==> src/rtl/ddr4_cmd_arbiter_if.sv <==
// Bundle of requester, refresh and command-channel signals for ddr4_cmd_arbiter.
// slave = arbiter side, master = the environment driving requests and accepting commands.
interface ddr4_cmd_arbiter_if #(
  parameter int ROW_WIDTH  = 12,
  parameter int BANK_WIDTH = 2,
  parameter int COL_WIDTH  = 3
);
  localparam int ADDR_WIDTH = ROW_WIDTH + BANK_WIDTH + COL_WIDTH;

  logic                  req0_valid;
  logic                  req0_write;
  logic [ADDR_WIDTH-1:0] req0_addr;
  logic                  req0_ready;
  logic                  req1_valid;
  logic                  req1_write;
  logic [ADDR_WIDTH-1:0] req1_addr;
  logic                  req1_ready;
  logic                  ref_req;
  logic                  ref_ack;
  logic                  cmd_valid;
  logic                  cmd_ready;
  logic [2:0]            cmd_type;
  logic [BANK_WIDTH-1:0] cmd_bank;
  logic [ROW_WIDTH-1:0]  cmd_row;
  logic [COL_WIDTH-1:0]  cmd_col;
  logic                  cmd_src;
  logic                  busy;
  logic [3:0]            dbg_state;

  modport slave (
    input  req0_valid, req0_write, req0_addr,
    input  req1_valid, req1_write, req1_addr,
    input  ref_req, cmd_ready,
    output req0_ready, req1_ready, ref_ack,
    output cmd_valid, cmd_type, cmd_bank, cmd_row, cmd_col, cmd_src,
    output busy, dbg_state
  );

  modport master (
    output req0_valid, req0_write, req0_addr,
    output req1_valid, req1_write, req1_addr,
    output ref_req, cmd_ready,
    input  req0_ready, req1_ready, ref_ack,
    input  cmd_valid, cmd_type, cmd_bank, cmd_row, cmd_col, cmd_src,
    input  busy, dbg_state
  );
endinterface

==> src/rtl/ddr4_cmd_arbiter.sv <==
// Two-requester DDR4 command arbiter: round-robin grant, open-page row tracking,
// PRE/ACT/RD/WR sequencing with tRP/tRCD spacing, and PREA+REF refresh handling.
module ddr4_cmd_arbiter #(
  parameter int ROW_WIDTH  = 12,
  parameter int BANK_WIDTH = 2,
  parameter int COL_WIDTH  = 3,
  parameter int T_RCD      = 4,
  parameter int T_RP       = 4,
  parameter int T_RFC      = 16
) (
  input  logic                clk,
  input  logic                reset,
  ddr4_cmd_arbiter_if.slave   bus
);
  localparam int ADDR_WIDTH = ROW_WIDTH + BANK_WIDTH + COL_WIDTH;
  localparam int NUM_BANKS  = 1 << BANK_WIDTH;

  localparam logic [2:0] CMD_ACT  = 3'd1;
  localparam logic [2:0] CMD_RD   = 3'd2;
  localparam logic [2:0] CMD_WR   = 3'd3;
  localparam logic [2:0] CMD_PRE  = 3'd4;
  localparam logic [2:0] CMD_PREA = 3'd5;
  localparam logic [2:0] CMD_REF  = 3'd6;

  // Wait states exit when the counter reaches 1, so loading T-1 puts the next
  // command exactly T cycles after the handshake cycle.
  localparam logic [7:0] RP_LOAD  = 8'(T_RP - 1);
  localparam logic [7:0] RCD_LOAD = 8'(T_RCD - 1);
  localparam logic [7:0] RFC_LOAD = 8'(T_RFC);

  typedef enum logic [3:0] {
    S_ARB, S_PRE, S_PRE_WAIT, S_ACT, S_ACT_WAIT,
    S_RW, S_PREA, S_PREA_WAIT, S_REF, S_REF_WAIT
  } state_e;

  state_e                state_q, state_d;
  logic [7:0]            cnt_q, cnt_d;
  logic [ADDR_WIDTH-1:0] addr_q, addr_d;
  logic                  write_q, write_d;
  logic                  src_q, src_d;
  logic                  last_q, last_d;
  logic [NUM_BANKS-1:0]  open_q, open_d;
  logic [ROW_WIDTH-1:0]  row_q [NUM_BANKS];
  logic [ROW_WIDTH-1:0]  row_d [NUM_BANKS];

  logic                  gnt_any, gnt_src;
  logic [ADDR_WIDTH-1:0] sel_addr;
  logic [ROW_WIDTH-1:0]  sel_row, a_row;
  logic [BANK_WIDTH-1:0] sel_bank, a_bank;
  logic [COL_WIDTH-1:0]  a_col;

  // Handshake: a command transfers in the cycle cmd_valid && cmd_ready; while
  // cmd_ready is low, cmd_valid and every cmd_* field hold and no table update occurs.
  // A request transfers in the cycle reqN_valid && reqN_ready.
  always_comb begin
    gnt_any = bus.req0_valid | bus.req1_valid;
    if (bus.req0_valid && bus.req1_valid) gnt_src = ~last_q;
    else                                  gnt_src = bus.req1_valid;
    sel_addr = gnt_src ? bus.req1_addr : bus.req0_addr;
    sel_row  = sel_addr[ADDR_WIDTH-1 -: ROW_WIDTH];
    sel_bank = sel_addr[COL_WIDTH +: BANK_WIDTH];
    a_row    = addr_q[ADDR_WIDTH-1 -: ROW_WIDTH];
    a_bank   = addr_q[COL_WIDTH +: BANK_WIDTH];
    a_col    = addr_q[COL_WIDTH-1:0];
  end

  always_comb begin
    state_d = state_q;
    cnt_d   = cnt_q;
    addr_d  = addr_q;
    write_d = write_q;
    src_d   = src_q;
    last_d  = last_q;
    open_d  = open_q;
    row_d   = row_q;
    bus.req0_ready = 1'b0;
    bus.req1_ready = 1'b0;
    bus.ref_ack    = 1'b0;
    bus.cmd_valid  = 1'b0;
    bus.cmd_type   = 3'd0;
    bus.cmd_bank   = '0;
    bus.cmd_row    = '0;
    bus.cmd_col    = '0;
    bus.cmd_src    = 1'b0;

    case (state_q)
      S_ARB: begin
        if (bus.ref_req) begin
          state_d = (|open_q) ? S_PREA : S_REF;
        end else if (gnt_any) begin
          bus.req0_ready = ~gnt_src;
          bus.req1_ready = gnt_src;
          addr_d  = sel_addr;
          write_d = gnt_src ? bus.req1_write : bus.req0_write;
          src_d   = gnt_src;
          last_d  = gnt_src;
          if (open_q[sel_bank] && row_q[sel_bank] == sel_row) state_d = S_RW;
          else if (open_q[sel_bank])                          state_d = S_PRE;
          else                                                state_d = S_ACT;
        end
      end
      S_PRE: begin
        bus.cmd_valid = 1'b1;
        bus.cmd_type  = CMD_PRE;
        bus.cmd_bank  = a_bank;
        bus.cmd_src   = src_q;
        if (bus.cmd_ready) begin
          open_d[a_bank] = 1'b0;
          cnt_d   = RP_LOAD;
          state_d = S_PRE_WAIT;
        end
      end
      S_PRE_WAIT: begin
        if (cnt_q <= 8'd1) state_d = S_ACT;
        else               cnt_d   = cnt_q - 8'd1;
      end
      S_ACT: begin
        bus.cmd_valid = 1'b1;
        bus.cmd_type  = CMD_ACT;
        bus.cmd_bank  = a_bank;
        bus.cmd_row   = a_row;
        bus.cmd_src   = src_q;
        if (bus.cmd_ready) begin
          open_d[a_bank] = 1'b1;
          row_d[a_bank]  = a_row;
          cnt_d   = RCD_LOAD;
          state_d = S_ACT_WAIT;
        end
      end
      S_ACT_WAIT: begin
        if (cnt_q <= 8'd1) state_d = S_RW;
        else               cnt_d   = cnt_q - 8'd1;
      end
      S_RW: begin
        bus.cmd_valid = 1'b1;
        bus.cmd_type  = write_q ? CMD_WR : CMD_RD;
        bus.cmd_bank  = a_bank;
        bus.cmd_col   = a_col;
        bus.cmd_src   = src_q;
        if (bus.cmd_ready) state_d = S_ARB;
      end
      S_PREA: begin
        bus.cmd_valid = 1'b1;
        bus.cmd_type  = CMD_PREA;
        if (bus.cmd_ready) begin
          open_d  = '0;
          cnt_d   = RP_LOAD;
          state_d = S_PREA_WAIT;
        end
      end
      S_PREA_WAIT: begin
        if (cnt_q <= 8'd1) state_d = S_REF;
        else               cnt_d   = cnt_q - 8'd1;
      end
      S_REF: begin
        bus.cmd_valid = 1'b1;
        bus.cmd_type  = CMD_REF;
        if (bus.cmd_ready) begin
          bus.ref_ack = 1'b1;
          cnt_d   = RFC_LOAD;
          state_d = S_REF_WAIT;
        end
      end
      S_REF_WAIT: begin
        if (cnt_q <= 8'd1) state_d = S_ARB;
        else               cnt_d   = cnt_q - 8'd1;
      end
      default: state_d = S_ARB;
    endcase
  end

  assign bus.busy      = (state_q != S_ARB);
  assign bus.dbg_state = state_q;

  always_ff @(posedge clk) begin
    if (reset) begin
      state_q <= S_ARB;
      cnt_q   <= '0;
      addr_q  <= '0;
      write_q <= 1'b0;
      src_q   <= 1'b0;
      last_q  <= 1'b1;
      open_q  <= '0;
      for (int i = 0; i < NUM_BANKS; i++) row_q[i] <= '0;
    end else begin
      state_q <= state_d;
      cnt_q   <= cnt_d;
      addr_q  <= addr_d;
      write_q <= write_d;
      src_q   <= src_d;
      last_q  <= last_d;
      open_q  <= open_d;
      row_q   <= row_d;
    end
  end
endmodule

==> src/flat_wrapper.sv <==
// flat-port wrapper written by rule: the top's interface ports become plain ports
module ddr4_cmd_arbiter_flat 
#(
  parameter int ROW_WIDTH  = 12,
  parameter int BANK_WIDTH = 2,
  parameter int COL_WIDTH  = 3,
  parameter int T_RCD      = 4,
  parameter int T_RP       = 4,
  parameter int T_RFC      = 16
)
  (clk, reset, bus_req0_valid, bus_req0_write, bus_req0_addr, bus_req1_valid, bus_req1_write, bus_req1_addr, bus_ref_req, bus_cmd_ready, bus_req0_ready, bus_req1_ready, bus_ref_ack, bus_cmd_valid, bus_cmd_type, bus_cmd_bank, bus_cmd_row, bus_cmd_col, bus_cmd_src, bus_busy, bus_dbg_state);
  ddr4_cmd_arbiter_if #(.ROW_WIDTH(ROW_WIDTH), .BANK_WIDTH(BANK_WIDTH), .COL_WIDTH(COL_WIDTH)) bus_i ();
  input  logic clk;
  input  logic reset;
  input wire logic [$bits(bus_i.req0_valid)-1:0] bus_req0_valid;
  input wire logic [$bits(bus_i.req0_write)-1:0] bus_req0_write;
  input wire logic [$bits(bus_i.req0_addr)-1:0] bus_req0_addr;
  input wire logic [$bits(bus_i.req1_valid)-1:0] bus_req1_valid;
  input wire logic [$bits(bus_i.req1_write)-1:0] bus_req1_write;
  input wire logic [$bits(bus_i.req1_addr)-1:0] bus_req1_addr;
  input wire logic [$bits(bus_i.ref_req)-1:0] bus_ref_req;
  input wire logic [$bits(bus_i.cmd_ready)-1:0] bus_cmd_ready;
  output wire logic [$bits(bus_i.req0_ready)-1:0] bus_req0_ready;
  output wire logic [$bits(bus_i.req1_ready)-1:0] bus_req1_ready;
  output wire logic [$bits(bus_i.ref_ack)-1:0] bus_ref_ack;
  output wire logic [$bits(bus_i.cmd_valid)-1:0] bus_cmd_valid;
  output wire logic [$bits(bus_i.cmd_type)-1:0] bus_cmd_type;
  output wire logic [$bits(bus_i.cmd_bank)-1:0] bus_cmd_bank;
  output wire logic [$bits(bus_i.cmd_row)-1:0] bus_cmd_row;
  output wire logic [$bits(bus_i.cmd_col)-1:0] bus_cmd_col;
  output wire logic [$bits(bus_i.cmd_src)-1:0] bus_cmd_src;
  output wire logic [$bits(bus_i.busy)-1:0] bus_busy;
  output wire logic [$bits(bus_i.dbg_state)-1:0] bus_dbg_state;
  assign bus_i.req0_valid = bus_req0_valid;
  assign bus_i.req0_write = bus_req0_write;
  assign bus_i.req0_addr = bus_req0_addr;
  assign bus_i.req1_valid = bus_req1_valid;
  assign bus_i.req1_write = bus_req1_write;
  assign bus_i.req1_addr = bus_req1_addr;
  assign bus_i.ref_req = bus_ref_req;
  assign bus_i.cmd_ready = bus_cmd_ready;
  assign bus_req0_ready = bus_i.req0_ready;
  assign bus_req1_ready = bus_i.req1_ready;
  assign bus_ref_ack = bus_i.ref_ack;
  assign bus_cmd_valid = bus_i.cmd_valid;
  assign bus_cmd_type = bus_i.cmd_type;
  assign bus_cmd_bank = bus_i.cmd_bank;
  assign bus_cmd_row = bus_i.cmd_row;
  assign bus_cmd_col = bus_i.cmd_col;
  assign bus_cmd_src = bus_i.cmd_src;
  assign bus_busy = bus_i.busy;
  assign bus_dbg_state = bus_i.dbg_state;
  ddr4_cmd_arbiter #(.ROW_WIDTH(ROW_WIDTH), .BANK_WIDTH(BANK_WIDTH), .COL_WIDTH(COL_WIDTH), .T_RCD(T_RCD), .T_RP(T_RP), .T_RFC(T_RFC)) u_core (.clk(clk), .reset(reset), .bus(bus_i));
endmodule
==> config.mk <==
export PLATFORM = asap7
export DESIGN_NAME = ddr4_cmd_arbiter_flat
export DESIGN_NICKNAME = d
export VERILOG_FILES = /design/src/rtl/ddr4_cmd_arbiter_if.sv /design/src/rtl/ddr4_cmd_arbiter.sv /design/src/flat_wrapper.sv
export SDC_FILE = /design/constraint.sdc
export NUM_CORES = 1
export LEC_CHECK = 0
export BUFFER_PORTS_ARGS = -buffer_cell BUFx2_ASAP7_75t_R
export CAP_MARGIN = 30
export CORE_ASPECT_RATIO = 0.6
export CORE_MARGIN = 2
export CORE_UTILIZATION = 59
export CORNER = TC
export DETAILED_ROUTE_END_ITERATION = 8
export PLACE_DENSITY_LB_ADDON = 0.2
export SETUP_SLACK_MARGIN = 30.0
export SKIP_LAST_GASP = 1
export SLEW_MARGIN = 0
export SYNTH_ARGS = -nofsm -noshare
export SYNTH_HDL_FRONTEND = slang
export SYNTH_SLANG_ARGS = --single-unit
==> constraint.sdc <==
# times in ps, capacitances in fF
create_clock -name clk -period 461 [get_ports clk]
set_input_delay 69.15 -clock clk [delete_from_list [all_inputs] [get_ports clk]]
set_output_delay 69.15 -clock clk [all_outputs]
set_load 5 [all_outputs]
==> impl_metrics.json, run 1 <==
{
  "cts_tree": "built",
  "die_area_um2": 233,
  "ff2ff_path_depth": 10,
  "slew_headroom_pct": 52.6,
  "cts_root_buf": "BUFx4",
  "period_minus_slack_ps": 416,
  "setup_tns_ps": 0,
  "startpoint": "u_core.bus.dbg_state[0]$_SDFFE_PP0P_",
  "cts.path.max_buffers": 2,
  "seqPwrFrac_pct": 38.5,
  "r2r_end": "u_core.bus.dbg_state[2]$_SDFFE_PP0P_",
  "grt_pass1_vias": 5112,
  "min_path_cells": 2,
  "slew_violations": 0,
  "dominantRegCellSynth": "DFFHQNx1",
  "detail_route.wirelength_um": 1660,
  "synthArstFlopShare_pct": 0,
  "dieWidth_um": 18.4,
  "start_util_pct": 61.3,
  "rsz0062_at_grt": "no",
  "cellLeakagePower_nw": 72.1,
  "fin_nets": 687,
  "maxClockFrequency_mhz": 2410,
  "cp.required_ps": 392,
  "instances_no_fill": 712,
  "endpoint": "bus_cmd_row[5]",
  "viasPerCell": 7.99,
  "cap_violations": 0,
  "p_int_mw": 0.476,
  "dp_hpwl_um": 1260,
  "setup_violations": 0,
  "start_kind": "register",
  "p_switching_mw": 0.294,
  "skew_ps": 4.65,
  "cts-buffers-inserted": 9,
  "rows": 31,
  "powerDensity_nw_per_um2": 9730,
  "ys_seq_area_share_pct": 33.3,
  "period_share_pct": 90.2,
  "syn_inst": 606,
  "grt_pass1_wl_um": 2620,
  "first_pass_iters": 4,
  "grt-ovfl-total": 0,
  "p_clk_share_pct": 18.7,
  "place_inst": 696,
  "critPathCaptureType": "output port",
  "criticalPathCategory": "reg -> out",
  "r2r-start": "u_core.last_q$_SDFFE_PP1P_",
  "syn_avg_cell_area_um2": 0.121,
  "gp_congestion": 0.598,
  "drc": 0,
  "tightest_slew_ps": 152,
  "switching_share_pct": 38.2,
  "antenna_left": 0,
  "coreArea_um2": 120,
  "pwr-share-comb_pct": 42.7,
  "peakVddDrop_mv": 2.44,
  "portBuffers": 71,
  "grt_max_degree": 58,
  "h-tree-depth": 3,
  "critPathMaxFanout": 12,
  "synth-seq-cells": 84,
  "synth_cell_types": 34,
  "postCtsSetupRepairBufs": 0,
  "clk_pin_slew_worst_paths_ps": 27,
  "netlist_area_um2": 73.5,
  "clk_latency_ps": 65,
  "hold_path_class": "in -> reg",
  "drt-initial-drc-count": 165,
  "wl_per_cell_um": 2.33,
  "hold_viol": 0,
  "io_pins": 72,
  "syn2layout_area_growth_pct": 7.86,
  "grt_util_all_layers_pct": 8.47,
  "cp.arrival_ps": 347,
  "cts_num_sinks": 84,
  "vias": 5689,
  "synth_nets": 648,
  "die_y_um": 12.6,
  "r2r_slack_ps": 59,
  "yosys_warnings": 1,
  "status": "completed",
  "n_antenna_cell": 0,
  "drive_above_1_share_pct": 39.7
}
[cell usage after synthesis, drive strengths merged (2+ instances only)]
cell type	count	share of area (%)
NAND2	88	10
INV	58	3.5
AOI21	22	3.5
OR2	6	0.71
OA21	16	2.2
OA211	84	13
OR4	4	0.56
AO221	4	0.79
AND3	18	2.1
BUF	55	5.8
DFFHQN	84	33
AO22	2	0.36
AO222	4	0.95
AND4	5	0.69
AND5	6	0.95
AOI211	6	1.4
AO21	44	5.3
NOR2	30	3.6
OR3	15	1.8
AND2	33	3.9
OAI21	6	0.95
AO211	3	0.95
OAI22	2	0.40
XNOR2	6	1.3
[state kept, by name, indices dropped and copies added (netlist names)]
signal	flops
u_core.write_q	1
u_core.src_q	1
u_core.row_q	48
u_core.last_q	1
u_core.cnt_q	8
u_core.bus.dbg_state	4
u_core.open_q	4
u_core.addr_q	17
[cells in the final DEF (no fill, tap or decap), drive strengths merged, types with 18 or more instances in the layout]
| master | instances |
|---|---|
| NAND2 | 88 |
| INV | 60 |
| NOR2 | 30 |
| AO21 | 44 |
| OA211 | 84 |
| BUF | 97 |
| DFFHQN | 84 |
| AOI21 | 22 |
| AND2 | 33 |
| AND3 | 18 |
[per-stage QoR]
stage	util [%]	hold WS, ps	setup WS [ps]	area, um^2	total power, mW
2_1_floorplan	-	57.4	102	73.5	0.598
3_3_place_gp	64.6	59.3	39.8	77.3	0.629
3_5_place_dp	64.6	58.7	33.3	77.3	0.633
4_1_cts	66.1	35.7	45.9	79.2	0.769
5_1_grt	66.1	33.9	31.2	79.2	0.794
6_report	66.1	38.0	45.3	79.2	0.771
[critical path, stage by stage, from the launching register on]
cell      delay, ps
DFFHQNx1         86
INVx2            33
NAND2x1          16
OR3x2            62
BUFx3            38
NOR2x1           12
BUFx2            30
[per-layer routing]
layer | vias up | track usage, % | wire, um
M5 | 2 | 2.28 | 57
M7 | - | 0 | 0
M6 | 0 | 0 | 0
M1 | 2177 | - | -
M3 | 404 | 15.4 | 740
M4 | 62 | 3.23 | 205
M2 | 3044 | 20.5 | 657
[layout make-up]
class	instances	area [um^2]
clock buffer	14	1.69
sequential	84	24.5
fill	639	40.5
tap	62	1.81
inverter	58	2.57
multi-input combinational	409	42.1
timing repair buffer	83	6.34
clock inverter	2	0.175
[power by group through the flow]
stage / logic, mW / registers [mW] / clock network (mW)
5_1_grt: 0.344 / 0.299 / 0.151
3_3_place_gp: 0.324 / 0.305 / 0
3_5_place_dp: 0.327 / 0.306 / 0
4_1_cts: 0.329 / 0.296 / 0.145
6_report: 0.329 / 0.297 / 0.144
2_1_floorplan: 0.320 / 0.278 / 0
[timing repair]
action	CTS	global route
resized for setup	1	1
hold buffers	0	0
setup endpoints to repair	1	1
[worst min-delay path by stage]
stage,from,endpoint,slack (ps)
6_report,reset,u_core.cnt_q[2]$_SDFFE_PP0P_,38
4_1_cts,reset,u_core.cnt_q[2]$_SDFFE_PP0P_,36
3_5_place_dp,u_core.cnt_q[7]$_SDFFE_PP0P_,u_core.cnt_q[7]$_SDFFE_PP0P_,59
5_1_grt,reset,u_core.cnt_q[2]$_SDFFE_PP0P_,34
2_1_floorplan,u_core.cnt_q[7]$_SDFFE_PP0P_,u_core.cnt_q[7]$_SDFFE_PP0P_,57
3_3_place_gp,u_core.cnt_q[7]$_SDFFE_PP0P_,u_core.cnt_q[7]$_SDFFE_PP0P_,59
[cells by family (layout without fill, tap and decap cells)]
logic type | count (synthesis) | count (layout) | share of synthesized area (%)
flip-flops | 84 | 84 | 33.3
XOR/XNOR | 7 | 7 | 1.53
buffers and inverters | 113 | 157 | 9.31
AND/OR/NAND/NOR | 205 | 205 | 24.8
AO/OA/AOI/OAI | 197 | 197 | 31.0
Note: power is estimated with default switching activity, not from simulation.
==> run 2, diff against run 1 <==
- CORE_UTILIZATION: 59 -> 63
- clock period: 461 -> 530 ps (I/O delays scaled with it)
==> run 2 against run 1 <==
Effect of this change:
- clock skew is essentially flat
- combinational power fell by 13%
- critical path depth stayed put
- final cell count fell by 1.3%
- critical path type unchanged
==> impl_metrics.json, run 2 (synthesis gave the netlist of run 1 again) <==
{
  "status": "completed",
  "slowest_stage": "DFFHQNx1",
  "pwr-share-comb_pct": 41.3,
  "cellLeakagePower_nw": 71.9,
  "start_kind": "register",
  "top_regs": "u_core.row_q (48), u_core.addr_q (17), u_core.cnt_q (8)",
  "viasPerCell": 8.07,
  "tightest_slew_ps": 168,
  "first_pass_iters": 5,
  "io_pins": 72,
  "cts_num_sinks": 84,
  "p_int_mw": 0.431,
  "cap_violations": 0,
  "drive_above_1_share_pct": 38.7,
  "hold_path_class": "in -> reg",
  "start_util_pct": 65.3,
  "postCtsSetupRepairBufs": 0,
  "vias": 5676,
  "die_y_um": 12.4,
  "powerDensity_nw_per_um2": 8760,
  "setup_tns_ps": 0,
  "final_util_pct": 70.2,
  "cts_tree": "built",
  "grt-ovfl-total": 0,
  "peakVddDrop_mv": 2.00,
  "antenna_left": 0,
  "setup_ws_ps": 82.0,
  "grt_pass1_wl_um": 2570,
  "period_share_pct": 84.5,
  "portBuffers": 71,
  "detail_route.wirelength_um": 1640,
  "maxClockFrequency_mhz": 2230,
  "preCtsSetupSlack_ps": 63.9,
  "hold_viol": 0,
  "n_antenna_cell": 0,
  "largest_reg_flops": 48,
  "cts_resized": 0,
  "cp.required_ps": 451,
  "clk_pin_slew_worst_paths_ps": 27,
  "final_common_cell": "NAND2x1",
  "p_clk_share_pct": 21.5,
  "slew_violations": 0,
  "grt_util_all_layers_pct": 8.90,
  "grt_max_degree": 48,
  "drc": 0,
  "p_switching_mw": 0.261,
  "cts_root_buf": "BUFx4",
  "fillers": 568,
  "h-tree-depth": 3,
  "switching_share_pct": 37.7,
  "dp_hpwl_um": 1240,
  "cts_hold_buf": 0,
  "seqPwrFrac_pct": 37.3,
  "slew_headroom_pct": 47.6,
  "rows": 30,
  "gp_congestion": 0.583,
  "fin_area_um2": 79.0,
  "coreArea_um2": 112,
  "cp.arrival_ps": 368,
  "path_buf_inv": 2,
  "mostFrequentLayoutCells": "NAND2x1, OA211x2, DFFHQNx1, BUFx2, INVx1",
  "regMostFlops": "u_core.row_q",
  "clk_latency_ps": 65,
  "grt_pass1_vias": 5054,
  "cts-buffers-inserted": 9,
  "skew_ps": 4.62,
  "post_dp_cell_area_um2": 76.7,
  "dieWidth_um": 17.9,
  "criticalPathCategory": "reg -> out",
  "path_delay_family": "simple AND/OR/NAND/NOR gates",
  "rsz0062_at_grt": "no",
  "wl_per_cell_um": 2.34,
  "critPathMaxFanout": 24,
  "path_cells": "NAND2x1, OR2x2, OR3x1, BUFx3, NOR2x1, BUFx2",
  "critPathCaptureType": "output port",
  "period_minus_slack_ps": 448,
  "max_stage_delay_ps": 89,
  "drt-initial-drc-count": 178,
  "die_area_um2": 222,
  "syn2layout_area_growth_pct": 7.48,
  "fin_nets": 681,
  "setup_violations": 0,
  "cts.path.max_buffers": 2
}
-- run 2: per-stage QoR --
stage	power, mW	std cells	hold slack, ps
floorplan	0.520	606	57.4
CTS	0.689	703	45.1
detailed placement	0.549	688	59.8
finish	0.692	703	45.6
global placement	0.544	688	59.4
global route	0.711	703	41.0
-- run 2: final cells by class --
class | instances | area [um^2] | share of cell area (%)
multi-input cells | 409 | 42.1 | 53.4
clock buffers | 12 | 2.00 | 2.53
clock inverters | 3 | 0.262 | 0.332
flip-flops and latches | 84 | 24.5 | 31.0
repair buffers | 77 | 5.76 | 7.29
inverters | 58 | 2.57 | 3.25
well taps | 60 | 1.75 | 2.22
-- run 2: routing by layer --
layer	wire, um	vias to the layer above	GRT usage (%)
M7	0	-	0
M6	4	0	0
M5	45	3	1.97
M4	238	49	3.72
M3	720	473	16.2
M2	633	2987	21.5
M1	-	2164	-
-- run 2: power by group through the flow --
stage	combinational, mW	sequential (mW)	clock [mW]
floorplan	0.278	0.242	0
global placement	0.279	0.265	0
detailed placement	0.283	0.266	0
CTS	0.284	0.257	0.148
global route	0.297	0.260	0.154
finish	0.285	0.258	0.148
-- run 2: path summary, 6_finish.rpt --
kind	start	to	slack, ps	depth (start not counted)
max	u_core.bus.dbg_state[3]$_SDFFE_PP0P_	bus_req0_ready	82	6
min	reset	u_core.cnt_q[2]$_SDFFE_PP0P_	46	2
max reg2reg	u_core.last_q$_SDFFE_PP1P_	u_core.bus.dbg_state[2]$_SDFFE_PP0P_	105	8
min reg2reg	u_core.cnt_q[7]$_SDFFE_PP0P_	u_core.cnt_q[7]$_SDFFE_PP0P_	60	2
==> run 3, diff against run 2 <==
- ABC_AREA: not set -> 1
- CORE_UTILIZATION: 63 -> 54
- clock period: 530 -> 400 ps (I/O delays scaled with it)
==> run 3 against run 2 <==
Effect of this change:
- clock power grew 24%
- clock skew rose by 0.78 ps
- sequential share of layout area shrank 5.0 points
- utilization decreased by 5.7 points
- final cell count grew 26%
- die area is 23% higher
- critical path depth grew 1
- routed wire length grew 23%
- first-iteration DRC count is 17% lower
- hold slack got worse by 22 ps
- cell area increased by 20%
- via count increased by 17%
- largest cell class unchanged
- largest power group unchanged
- highest routed layer is now M5
==> impl_metrics.json, run 3 <==
{
  "cts_num_sinks": 84,
  "clk_pin_slew_worst_paths_ps": 28,
  "hold_start": "bus_ref_req",
  "r2r_slack_ps": 44,
  "yosysMostFrequentCell": "INVx1",
  "period_minus_slack_ps": 367,
  "grt_pass1_wl_um": 3100,
  "synth-seq-cells": 84,
  "wl_m3_um": 898,
  "final_common_cell": "INVx1",
  "dr_wl_m4_um": 276,
  "h-tree-depth": 3,
  "grt-ovfl-total": 0,
  "fin_area_um2": 94.4,
  "syn_inst": 726,
  "tightest_slew_ps": 94.8,
  "cts_tree": "built",
  "netlist_area_um2": 83.0,
  "cts.path.max_buffers": 2,
  "synth_common_cells": "INVx1, NAND2x1, DFFHQNx1, AOI21x1, OAI21x1",
  "setup_tns_ps": 0,
  "cp.required_ps": 340,
  "synth.area.top_cells": "DFFHQNx1, AOI21x1, OAI21x1, NAND2x1, OA211x2",
  "synth_nets": 768,
  "clk_latency_ps": 67,
  "vias": 6632,
  "r2r_end": "u_core.bus.dbg_state[2]$_SDFFE_PP0P_",
  "grt_pass1_vias": 5874,
  "slew_violations": 0,
  "dieWidth_um": 20.0,
  "cp.arrival_ps": 307,
  "slowest_stage": "DFFHQNx1",
  "seqPwrFrac_pct": 35.5,
  "min_path_cells": 3,
  "skew_ps": 5.39,
  "synth_cell_types": 29,
  "pwr-share-comb_pct": 45.9,
  "p_switching_mw": 0.402,
  "regMostFlops": "u_core.row_q",
  "path_buf_inv": 3,
  "start_kind": "register",
  "drc": 0,
  "critPathMaxFanout": 4,
  "gp_congestion": 0.591,
  "dp_hpwl_um": 1520,
  "viasPerCell": 7.50,
  "setup_ws_ps": 32.7,
  "path_cells": "NAND2x2, INVx2, NAND2x1, AND2x4, INVx2, OR3x2, BUFx6f",
  "drt-m2-wl_um": 778,
  "grt_max_degree": 41,
  "die_y_um": 13.6,
  "p_int_mw": 0.584,
  "final_util_pct": 64.6,
  "cts-buffers-inserted": 9,
  "p_clk_share_pct": 18.5,
  "path_delay_family": "simple AND/OR/NAND/NOR gates",
  "cts_hold_buf": 0,
  "wl_per_cell_um": 2.28,
  "yosys_warnings": 1,
  "detail_route.wirelength_um": 2020,
  "ff2ff_path_depth": 14,
  "maxClockFrequency_mhz": 2720,
  "syn2layout_area_growth_pct": 13.8,
  "crit_path_frequent_cell": "INVx2",
  "start_util_pct": 56.7,
  "syn_avg_cell_area_um2": 0.114,
  "first_pass_iters": 4,
  "powerDensity_nw_per_um2": 10400,
  "fillers": 784,
  "preCtsSetupSlack_ps": 16.0,
  "rows": 34,
  "mostFrequentLayoutCells": "INVx1, NAND2x1, DFFHQNx1, AOI21x1, OAI21x1",
  "criticalPathCategory": "reg -> out",
  "portBuffers": 71,
  "cts_root_buf": "BUFx4",
  "peakVddDrop_mv": 5.46,
  "antenna_left": 0,
  "io_pins": 72,
  "n_antenna_cell": 0,
  "max_stage_delay_ps": 75,
  "power_mw": 0.986,
  "synth_top_area_share_pct": 29.5,
  "largest_reg_flops": 48,
  "fin_nets": 853,
  "fin_hold_ws_ps": 23.6,
  "grt_util_all_layers_pct": 8.84,
  "holdPathEnd": "u_core.bus.dbg_state[1]$_SDFFE_PP0P_",
  "dominantRegCellSynth": "DFFHQNx1",
  "drt-initial-drc-count": 147,
  "post_dp_cell_area_um2": 88.9,
  "die_area_um2": 272,
  "period_share_pct": 91.8,
  "hold_path_class": "in -> reg",
  "switching_share_pct": 40.7,
  "r2r-start": "u_core.last_q$_SDFFE_PP1P_",
  "setup_violations": 0,
  "cellLeakagePower_nw": 89.1,
  "yosys.area.top_type": "DFFHQNx1",
  "dr.max_layer_used": "M5",
  "hold_viol": 0,
  "instances_no_fill": 884,
  "slew_headroom_pct": 70.4,
  "status": "completed",
  "ys_seq_area_share_pct": 29.5,
  "critPathCaptureType": "output port",
  "place_inst": 840,
  "rsz0062_at_grt": "yes",
  "synthArstFlopShare_pct": 0,
  "cap_violations": 0,
  "top_regs": "u_core.row_q (48), u_core.addr_q (17), u_core.cnt_q (8)",
  "drive_above_1_share_pct": 32.2,
  "coreArea_um2": 146
}
-- run 3: cell count changes in the layout (fill, tap and decap cells not counted), moves of 7 or more --
| cell | change |
|---|---|
| OAI21x1 | +62 |
| INVx1 | +59 |
| AOI21x1 | +55 |
| BUFx3 | +44 |
| OA211x2 | -24 |
| AND2x2 | -20 |
| BUFx6f | +13 |
| NAND3x1 | +13 |
| NOR2x1 | +11 |
| OR3x1 | -10 |
| INVx2 | +7 |
-- run 3: worst reg2reg max path, stage by stage (launching register included) --
cell,delay [ps]
DFFHQNx1,60
INVx1,21
AOI21x1,37
NAND2x2,44
BUFx6f,37
AOI21x1,18
INVx1,13
AOI21x1,15
OAI21x1,14
NAND2x1,19
NOR3x1,21
NAND2x1,18
OAI21x1,12
NAND2x1,14
AOI21x1,10
-- run 3: worst max path at each step --
stage,start,to,cells after the start
6_report,u_core.bus.dbg_state[3]$_SDFFE_PP0P_,bus_cmd_valid,7
5_1_grt,u_core.bus.dbg_state[3]$_SDFFE_PP0P_,bus_cmd_valid,7
4_1_cts,u_core.bus.dbg_state[0]$_SDFFE_PP0P_,bus_req0_ready,7
3_5_place_dp,bus_req0_valid,u_core.bus.dbg_state[2]$_SDFFE_PP0P_,15
3_3_place_gp,bus_req0_valid,u_core.bus.dbg_state[2]$_SDFFE_PP0P_,14
2_1_floorplan,u_core.bus.dbg_state[0]$_SDFFE_PP0P_,u_core.bus.dbg_state[3]$_SDFFE_PP0P_,12
-- run 3: kinds of logic (layout without fill, tap and decap cells) --
family / count (synthesis) / after routing / synth area share, %
AOI/OAI and AO/OA: 266 / 266 / 35.9
xor gates and xnor gates: 2 / 2 / 0.387
DFF: 84 / 84 / 29.5
and+or+nand+nor: 193 / 193 / 22.2
buffers and inverters: 181 / 271 / 12.0
-- run 3: power by group through the flow --
stage / sequential [mW] / combinational (mW) / clock, mW
finish: 0.350 / 0.453 / 0.183
floorplan: 0.337 / 0.363 / 0
global placement: 0.361 / 0.401 / 0
CTS: 0.350 / 0.432 / 0.182
global route: 0.353 / 0.473 / 0.190
detailed placement: 0.362 / 0.405 / 0
-- run 3: layer usage --
| metal | GRT usage (%) | vias to the layer above |
|---|---|---|
| M1 | - | 2551 |
| M2 | 21.6 | 3527 |
| M3 | 16.4 | 485 |
| M4 | 3.04 | 69 |
| M5 | 1.86 | 0 |
| M6 | 0 | 0 |
| M7 | 0 | - |
-- run 3: cell type report --
type	instances	area, um^2	share of cell area, %
Clock inverter	3	0.277	0.293
Timing Repair Buffer	128	11.1	11.7
Multi-Input combinational cell	461	49.0	51.9
Tap cell	68	1.98	2.10
Inverter	127	5.79	6.13
Clock buffer	13	1.79	1.90
Sequential cell	84	24.5	26.0
-- run 3: timing repair --
item / 4_1_cts / 5_1_grt
setup buffers: 9 / 19
gates cloned: 0 / 0
pin swaps: 2 / 5
setup endpoints to repair: 17 / 18
gates resized for setup: 13 / 14
